File: src/rtl/pack_upsizer_pkg.sv
// Shared sizing helpers for the width up-converter.
package pack_upsizer_pkg;

  localparam int unsigned DEF_WIDTH = 8;
  localparam int unsigned DEF_RATIO = 4;
  // Lane-index width for the default ratio; instances derive their own via idx_width().
  localparam int unsigned DEF_IDX_W = $clog2(DEF_RATIO);

  function automatic int unsigned count_width(input int unsigned ratio);
    return $clog2(ratio + 1);
  endfunction

  function automatic int unsigned idx_width(input int unsigned ratio);
    return (ratio > 1) ? $clog2(ratio) : 1;
  endfunction

endpackage

File: src/rtl/pack_upsizer.sv
// Packs ratio_p narrow words into one wide word; last_i flushes a partial word early.
module pack_upsizer
  import pack_upsizer_pkg::*;
#(
  parameter int unsigned width_p = DEF_WIDTH,
  parameter int unsigned ratio_p = DEF_RATIO
) (
  input  logic                                clk_i,
  input  logic                                reset_i,
  input  logic                                valid_i,
  input  logic [width_p-1:0]                  data_i,
  input  logic                                last_i,
  output logic                                ready_o,
  output logic                                valid_o,
  output logic [width_p*ratio_p-1:0]          data_o,
  output logic [count_width(ratio_p)-1:0]     count_o,
  output logic                                last_o,
  input  logic                                ready_i
);

  localparam int unsigned IDX_W = idx_width(ratio_p);
  localparam int unsigned CNT_W = count_width(ratio_p);
  localparam int unsigned DW    = width_p * ratio_p;
  localparam logic [IDX_W-1:0] LAST_IDX = IDX_W'(ratio_p - 1);

  logic [IDX_W-1:0] idx_q, idx_d;
  logic [DW-1:0]    data_q, data_d;
  logic [CNT_W-1:0] count_q, count_d;
  logic             valid_q, valid_d;
  logic             last_q, last_d;

  logic in_xfer;
  logic out_xfer;
  logic complete;

  assign ready_o  = ~reset_i & (~valid_q | ready_i);
  assign in_xfer  = valid_i & ready_o;
  assign out_xfer = valid_q & ready_i;
  assign complete = in_xfer & ((idx_q == LAST_IDX) | last_i);

  assign valid_o = valid_q;
  assign data_o  = data_q;
  assign count_o = count_q;
  assign last_o  = last_q;

  always_comb begin
    idx_d   = idx_q;
    data_d  = data_q;
    count_d = count_q;
    valid_d = valid_q;
    last_d  = last_q;

    // Lane 0 of a new word clears the remaining lanes so a flushed partial word reads zero above its fill.
    if (in_xfer) begin
      for (int unsigned k = 0; k < ratio_p; k++) begin
        if (IDX_W'(k) == idx_q) begin
          data_d[k*width_p +: width_p] = data_i;
        end else if (idx_q == '0) begin
          data_d[k*width_p +: width_p] = '0;
        end
      end
    end

    if (complete) begin
      valid_d = 1'b1;
      count_d = CNT_W'(idx_q) + CNT_W'(1);
      last_d  = last_i;
      idx_d   = '0;
    end else begin
      if (in_xfer) begin
        idx_d = idx_q + IDX_W'(1);
      end
      if (out_xfer) begin
        valid_d = 1'b0;
      end
    end
  end

  always_ff @(posedge clk_i or posedge reset_i) begin
    if (reset_i) begin
      idx_q   <= '0;
      data_q  <= '0;
      count_q <= '0;
      valid_q <= 1'b0;
      last_q  <= 1'b0;
    end else begin
      idx_q   <= idx_d;
      data_q  <= data_d;
      count_q <= count_d;
      valid_q <= valid_d;
      last_q  <= last_d;
    end
  end

endmodule

File: config.mk
export PLATFORM = asap7
export DESIGN_NAME = pack_upsizer
export DESIGN_NICKNAME = d
export VERILOG_FILES = /design/src/rtl/pack_upsizer_pkg.sv /design/src/rtl/pack_upsizer.sv
export SDC_FILE = /design/constraint.sdc
export NUM_CORES = 1
export LEC_CHECK = 0
export ABC_CLOCK_PERIOD_IN_PS = 170
export BUFFER_PORTS_ARGS = -buffer_cell BUFx2_ASAP7_75t_R
export CAP_MARGIN = 5
export CORE_ASPECT_RATIO = 2
export CORE_MARGIN = 1.2
export CORE_UTILIZATION = 49
export CORNER = BC
export CTS_CLUSTER_DIAMETER = 8
export DETAILED_ROUTE_END_ITERATION = 8
export GPL_ROUTABILITY_DRIVEN = 0
export PLACE_DENSITY = 0.89
export SLEW_MARGIN = 20
export SYNTH_ARGS = -nofsm -noshare
export SYNTH_HDL_FRONTEND = slang
export SYNTH_SLANG_ARGS = --single-unit
File: constraint.sdc
# times in ps, capacitances in fF
create_clock -name clk_i -period 170 [get_ports clk_i]
set_input_delay 8.5 -clock clk_i [delete_from_list [all_inputs] [get_ports clk_i]]
set_output_delay 8.5 -clock clk_i [all_outputs]
set_load 1 [all_outputs]
Word level (Yosys, flattened, before mapping)
Index checks and enable logic that the tools add are counted.
- bitwise logic cells: 8
- eq/ne operators: 4
- reductions and logical operators: 10
- $add $sub $neg: 2
- muxes and demuxes: 8
- operators with widths (kind ; count):
    2-to-1 mux 8 bit ; 4
    nonzero test 2 bit ; 5
    AND reduction 2 bit ; 4
    bitwise AND 1 bit ; 4
    equality test 2 bit (first input constant) ; 2
    2-to-1 mux 2 bit ; 2
    adder 2 x 1 -> 3 bit (second input constant) ; 1
    adder 2 x 1 -> 2 bit (second input constant) ; 1
    equality test 1 x 2 -> 1 bit (first input constant) ; 1
    equality test 2 bit (second input constant) ; 1
    logical NOT 2 bit ; 1
    2-to-1 mux 1 bit ; 2
    NOT 1 bit ; 2
    bitwise OR 1 bit ; 2
- register bits after elaboration: 39
- input bits: 13
- output and inout port bits: 38
- word-level logic and storage cells: 40

Depth between registers and ports, before layout
Gate-level depths: netlist of the first run.
- depth after elaboration: 6
- depth in mapped cells: 7
- mapped depth without buffers: 4

Worst setup path before layout of the first run
No wires, ideal clock.
- path type: register to register
- start: register valid_q, in the netlist valid_o
- end: register data_q[0], in the netlist data_o[0]
- data required time: 155.4 ps
- path buffers: 2
- stages on the path, launching flop included: 7
- data arrival time: 153.5 ps
- period minus slack after synthesis: 168.1 ps
- path slack: 1.9 ps
- library setup time: 14.6 ps
- cells stage by stage: DFFASRHQNx1 > NOR2x2 > OR5x1 > BUFx6f > BUFx12f > NAND2x1 > OA21x2
- word-level cells in the longest chain between the ends: 5
- RTL lines (item ; RTL line ; RTL):
    start: declaration ; pack_upsizer.sv:29 ; logic valid_q, valid_d;
    start signal: assignment ; pack_upsizer.sv:90 ; valid_q <= valid_d;
    NOT 1 bit ; pack_upsizer.sv:36 ; assign ready_o = ~reset_i & (~valid_q | ready_i);
    bitwise OR 1 bit ; pack_upsizer.sv:36 ;
    bitwise AND 1 bit ; pack_upsizer.sv:36 ;
    bitwise AND 1 bit ; pack_upsizer.sv:37 ; assign in_xfer = valid_i & ready_o;
    AND reduction 2 bit (no line) ; - ;
    end signal: assignment ; pack_upsizer.sv:88 ; data_q <= data_d;
    end: declaration ; pack_upsizer.sv:27 ; logic [DW-1:0] data_q, data_d;
Every way passes these cells.
A chain may end at the register's enable or synchronous reset.

Final worst setup path of the first run
- start: register valid_q, in the netlist valid_o
- end: register data_q[14], in the netlist data_o[14]
Same word-level chain as after synthesis.

==> results.md, run 1 <==
- Status: finished, final reports clean
- Fin util: 68.7%
- Final Hold Viols: 0
- Vias in the first global route: 1987
- Clock network power share: 15.1%
- Tmin final: 167 ps
- Vias per cell: 5.58
- Hold WS: 3.24 ps
- HP Class: in2reg
- VDD IR-drop max: 0.0153 V
- Mean Syn Cell Area: 0.152 µm²
- Routed Antenna Nets: 0
- Final Cycle Share: 98.1%
- Fillcell total: 249
- # IOs: 51
- Vias after detailed routing: 2041
- Reg area: 14.8 µm²
- Initial Utilization: 50.8%
- NumNets Final: 302
- Core area: 52.6 µm²
- Sequential share of power: 41.5%
- Crit. End Element: register
- Switching part of the total: 33.7%
- WP data arrival: 193 ps
- Die width: 7.62 µm
- Multi-input logic area: 8.51 µm²
- CTS tree: done
- Ant. Diodes: 0
- Critical path class: reg2reg
- F_max: 6000 MHz
- Power Total: 1.32 mW
- #FFs+latches synth: 39
- Distinct cells, synth: 27
- Final HPWL DP: 409 µm
- WL final: 560 µm
- CTS clk-pin slew, worst paths: 25 ps
- Final setup fails: 0
- Rel. slew slack: 73.0%
- H-Tree Depth: 2
- Skew-Pair Late Insertion Delay: 39 ps
- Post-route DRC: 0
- Fraction of layout cells with a size suffix above 1: 37.9%
- MaxCap Viol Count: 0
- Power density over cell area: 36700 mW/mm²
- Least-Margin Pin Slew: 86.4 ps
- GRT Overall Usage: 7.43%
- Cell Rows: 38
- Max Root-Sink Buffers: 2
- Largest net degree at the start of global routing: 40
- CTS Buf Count: 5
- Mapped Cells: 176
- Layout area overhead: 35.1%
- DR pass1 iterations: 3
- Psw: 0.447 mW
- P_leak: 16.4 nW
- Starting DRT DRC Count: 67
- RSZ-0062 raised after global routing: false
- Clock skew: 3.97 ps
- CTS Sinks: 39
- Crit start category: register
- Worst endpoint required time: 197 ps
- Die Y: 12.8 µm
- Final WS setup: 3.30 ps
- Drt wl/cell: 1.53 µm
- Ys Warns: 1
- Pint: 0.878 mW
- Place WS: 2.97 ps
- Global-route wire length before repair: 949 µm
- Number of port buffers: 50
- Worst Path Max Fanout: 26
- Syn Std Cell Area: 26.8 µm²
- Seq/Total Area, Yosys: 55.3%
- Setup tns final: 0 ps
- Comb power frac: 43.4%
- DIE AREA: 98.0 µm²
- Root Buffer: BUFx2
- Overflow after GRT: 0
- Fin. max-slew vios: 0
cell type report:
| cell class | count | area share, % |
|---|---|---|
| Sequential cell | 39 | 40.9 |
| Multi-Input combinational cell | 83 | 23.6 |
| Timing Repair Buffer | 80 | 17.3 |
| Tap cell | 76 | 6.13 |
| Inverter | 41 | 5.28 |
| Tie cell | 39 | 4.72 |
| Clock buffer | 8 | 2.06 |
critical path, cell delays in order, from the launching register on:
cell and delay, ps:
DFFASRHQNx1 55, OA211x2 33, BUFx6f 23, NAND2x2 20, AO21x2 19
flip-flops by register name (all words and copies together), names as in the netlist:
name,count
last_o,1
idx_q,2
count_o,3
data_o,32
valid_o,1
worst paths after layout:
kind                                           from                     end  slack (ps)  cells past startpoint
worst max-delay path            valid_o$_DFFE_PP0P_  data_o[14]$_DFFE_PP0P_           3                      4
worst min-delay path                      data_i[2]  data_o[18]$_DFFE_PP0P_           3                      4
worst max register to register  valid_o$_DFFE_PP0P_  data_o[14]$_DFFE_PP0P_           3                      4
worst min register to register   last_o$_DFFE_PP0P_      last_o$_DFFE_PP0P_          39                      1
max in group asynchronous                   reset_i      last_o$_DFFE_PP0P_         131                      4
min in group asynchronous                   reset_i    idx_q[0]$_DFFE_PP0P_          12                      4
Yosys cell counts:
library cell / n / share of area [%]
AO22x2: 1 / 0.54
DFFASRHQNx1: 39 / 55
OA211x2: 1 / 0.44
INVx1: 39 / 6.4
AO21x2: 2 / 0.76
INVx6: 1 / 0.44
OA21x2: 9 / 3.4
AO32x1: 8 / 3.5
BUFx12f: 2 / 2.0
AO21x1: 18 / 5.9
TIEHIx1: 1 / 0.16
AND2x2: 1 / 0.33
NOR2x2: 1 / 0.54
AND4x1: 16 / 6.1
NAND2x1: 11 / 3.6
BUFx6f: 4 / 2.2
AOI21x1: 1 / 0.44
AND3x1: 1 / 0.33
OAI21x1: 4 / 1.7
NAND2x2: 2 / 1.1
BUFx2: 5 / 1.4
OR5x1: 3 / 1.3
BUFx3: 1 / 0.33
INVx4: 1 / 0.33
XNOR2x2: 1 / 0.60
OR2x2: 1 / 0.33
NOR2x1: 2 / 0.65
kinds of logic (layout without fill, tap and decap cells):
group           Yosys count  in the layout  synth area share (%)
compound gates           44             44                  16.7
other cells               1             39                 0.163
flops                    39             39                  55.3
xor+xnor                  1              1                 0.599
simple gates             38             38                  14.3
buf+inv                  53            129                  13.0
power groups by stage:
stage          registers (mW)  logic [mW]  clock network, mW
6_report                0.550       0.575              0.201
5_1_grt                 0.557       0.608              0.213
4_1_cts                 0.550       0.572              0.202
3_5_place_dp            0.564       0.552                  0
3_3_place_gp            0.563       0.543                  0
2_1_floorplan           0.557       0.369                  0
through the flow:
step | std cells | instance area, µm²
2_1_floorplan | 214 | 28.4
3_3_place_gp | 337 | 33.7
3_5_place_dp | 337 | 33.7
4_1_cts | 365 | 36.0
5_1_grt | 366 | 36.1
6_report | 366 | 36.1
layer usage:
| layer | vias to the layer above | GRT usage [%] | routed length, µm |
|---|---|---|---|
| M7 | - | 0 | 0 |
| M6 | 0 | 0 | 0 |
| M4 | 18 | 2.86 | 88 |
| M5 | 0 | 2.29 | 16 |
| M3 | 196 | 15.3 | 288 |
| M2 | 1063 | 15.9 | 167 |
| M1 | 764 | - | - |
cell usage in the layout (no fill, tap or decap):
| cell | count |
|---|---|
| AND2x2 | 1 |
| AND3x1 | 1 |
| AND4x1 | 16 |
| AO21x1 | 18 |
| AO21x2 | 2 |
| AO22x2 | 1 |
| AO32x1 | 8 |
| AOI21x1 | 1 |
| BUFx12 | 1 |
| BUFx2 | 77 |
| BUFx3 | 5 |
| BUFx6f | 5 |
| DFFASRHQNx1 | 39 |
| INVx1 | 39 |
| INVx4 | 1 |
| INVx6 | 1 |
| NAND2x1 | 10 |
| NAND2x2 | 3 |
| NOR2x1 | 2 |
| NOR2x2 | 1 |
| OA211x2 | 1 |
| OA21x2 | 9 |
| OAI21x1 | 4 |
| OR2x2 | 1 |
| OR5x1 | 3 |
| TIEHIx1 | 39 |
| XNOR2x2 | 1 |
repair_timing:
action,CTS,global route
endpoints found under the hold margin,37,1
setup endpoints to repair,2,2
pin swaps,0,1
gates cloned,0,0
hold buffers,19,1
resized for setup,0,1
setup buffers,1,0
Note: power is estimated with default switching activity, not from simulation.
==> run 2, diff against run 1 <==
- CELL_PAD_IN_SITES_DETAIL_PLACEMENT: not set -> 1
- CELL_PAD_IN_SITES_GLOBAL_PLACEMENT: not set -> 2
- CORE_UTILIZATION: 49 -> 32
- PLACE_DENSITY: 0.89 -> 0.88
==> results.md, run 2 (synthesis results as in run 1) <==
- Status: finished, final reports clean
- Power density over cell area: 37100 mW/mm² (+1.2%)
- Skew-Pair Late Insertion Delay: 42 ps (+3 ps)
- Starting DRT DRC Count: 36 (-46%)
- Post-route DRC: 0 (unchanged)
- Vias per cell: 5.18 (-7.1%)
- Die width: 8.87 µm (+16%)
- CTS Sinks: 39 (unchanged)
- VDD IR-drop max: 0.00570 V (-63%)
- # IOs: 51 (unchanged)
- Worst endpoint required time: 199 ps (+2 ps)
- Vias in the first global route: 2046 (+3.0%)
- Number of port buffers: 50 (unchanged)
- Die Y: 15.3 µm (+19%)
- Least-Margin Pin Slew: 97.7 ps (+11.4 ps)
- Power Total: 1.38 mW (+3.9%)
- CTS tree: done
- # resized after CTS: 0 (unchanged)
- GRT Overall Usage: 5.71% (-1.7 points)
- F_max: 6030 MHz (+0.51%)
- Fin. max-slew vios: 0 (unchanged)
- Reg area: 14.8 µm² (unchanged)
- Critical path class: reg2reg
- Final Cycle Share: 97.6% (-0.50 points)
- Fillcell total: 579 (+130%)
- Core area: 80.9 µm² (+54%)
- Worst r2r src: idx_q[0]$_DFFE_PP0P_
- Vias after detailed routing: 2015 (-1.3%)
- Max reg flops: 32 (unchanged)
- Drt wl/cell: 1.54 µm (+0.81%)
- Worst Path Max Fanout: 8 (-69%)
- Routed Antenna Nets: 0 (unchanged)
- DIE AREA: 136 µm² (+39%)
- Worst Reg2Reg Path Length in Cells: 5 (+1)
- Rel. slew slack: 69.5% (-3.5 points)
- Setup crit start: idx_q[0]$_DFFE_PP0P_
- HP Class: in2reg
- Largest net degree at the start of global routing: 40 (unchanged)
- RSZ-0062 raised after global routing: false
- Initial Utilization: 33.1% (-18 points)
- CTS clk-pin slew, worst paths: 17 ps (-8 ps)
- Multi-input logic area: 8.46 µm² (-0.68%)
- Final Hold Viols: 0 (unchanged)
- CTS Buf Count: 5 (unchanged)
- Cell Rows: 47 (+24%)
- WHS Path Cells: 4 (unchanged)
- Crit. End Element: register
- Ant. Diodes: 0 (unchanged)
- Root Buffer: BUFx4
- Fraction of layout cells with a size suffix above 1: 38.6% (+0.71 points)
- NumNets Final: 307 (+1.7%)
- Crit start category: register
- Overflow after GRT: 0 (unchanged)
- Tmin final: 166 ps (-0.852 ps)
- WL final: 600 µm (+7.1%)
- Global-route wire length before repair: 967 µm (+1.9%)
- MaxCap Viol Count: 0 (unchanged)
- Commonest non-fill, non-tap cell in the layout: BUFx2
- Final HPWL DP: 474 µm (+16%)
- Capturing point of the worst reg2reg path: data_o[4]$_DFFE_PP0P_
- Clock skew: 2.67 ps (-1.30 ps)
- Final setup fails: 0 (unchanged)
- DR pass1 iterations: 2 (-1)
- Setup crit end: data_o[4]$_DFFE_PP0P_
- Setup tns final: 0 ps (unchanged)
- Most frequent cells in the layout: BUFx2 (71), INVx1 (39), DFFASRHQNx1 (39), TIEHIx1 (39), AO21x1 (18)
- P_leak: 16.8 nW (+2.1%)
- WP data arrival: 195 ps (about the same)
- R2r setup slk: 4 ps (about the same)
- H-Tree Depth: 2 (unchanged)
- Layout area overhead: 38.7%
- Max Root-Sink Buffers: 2 (unchanged)
==> run 2: cell count changes in the layout (fill, tap and decap cells not counted), sizes merged <==
cell	previous run	this run
INV	41	42
BUF	88	92
==> run 2: worst min-delay path by stage <==
stage                          from                endpoint  slack, ps
after floorplan             reset_i  count_o[0]$_DFFE_PP0P_          6
after global placement    data_i[6]   data_o[6]$_DFFE_PP0P_         30
after detailed placement  data_i[7]   data_o[7]$_DFFE_PP0P_         30
after CTS                    last_i    idx_q[1]$_DFFE_PP0P_        0.3
after global routing         last_i    idx_q[1]$_DFFE_PP0P_        0.8
final                     data_i[3]  data_o[11]$_DFFE_PP0P_          1
==> run 2: critical path, stage by stage (launching register included) <==
cell         delay (ps)
DFFASRHQNx1          58
INVx6                 7
OR5x1                39
BUFx6f               19
NAND2x1              10
OA21x2               17
==> run 2: through the flow <==
| stage | std cells | util, % | hold WS (ps) | area, µm² | worst slack [ps] |
|---|---|---|---|---|---|
| floorplan | 214 | - | 6.27 | 28.4 | 1.90 |
| global placement | 359 | 42.7 | 29.6 | 34.5 | 9.60 |
| detailed placement | 359 | 42.7 | 29.9 | 34.5 | 7.88 |
| CTS | 387 | 45.7 | 0.302 | 36.9 | 4.84 |
| global route | 389 | 45.9 | 0.786 | 37.1 | 1.14 |
| finish | 389 | 45.9 | 1.12 | 37.1 | 4.15 |
==> run 2: final cells by class <==
cell class	count	share of cell area, %
clock buffer	7	2.48
tap	94	7.39
timing repair buffer	85	17.6
multi-input combinational	83	22.8
clock inverter	1	0.196
sequential	39	39.8
tie	39	4.60
inverter	41	5.15
==> run 2: repair_timing <==
item                                    4_1_cts  5_1_grt
hold buffers                                 20        0
endpoints found under the hold margin        38        0
endpoints found under the setup margin        0        1
setup buffers                                 0        1
==> run 2: metal layers <==
metal	wire, µm	GRT usage (%)	vias to the layer above
M7	0	0	-
M2	190	9.92	1116
M6	0	0	0
M3	338	13.3	94
M5	31	2.71	0
M4	39	1.56	31
M1	-	-	774
==> run 2: power by group <==
group / total [mW] / switching (mW) / internal (mW)
clock: 0.253 / 0.114 / 0.139
combinational: 0.570 / 0.273 / 0.297
sequential: 0.553 / 0.0620 / 0.491
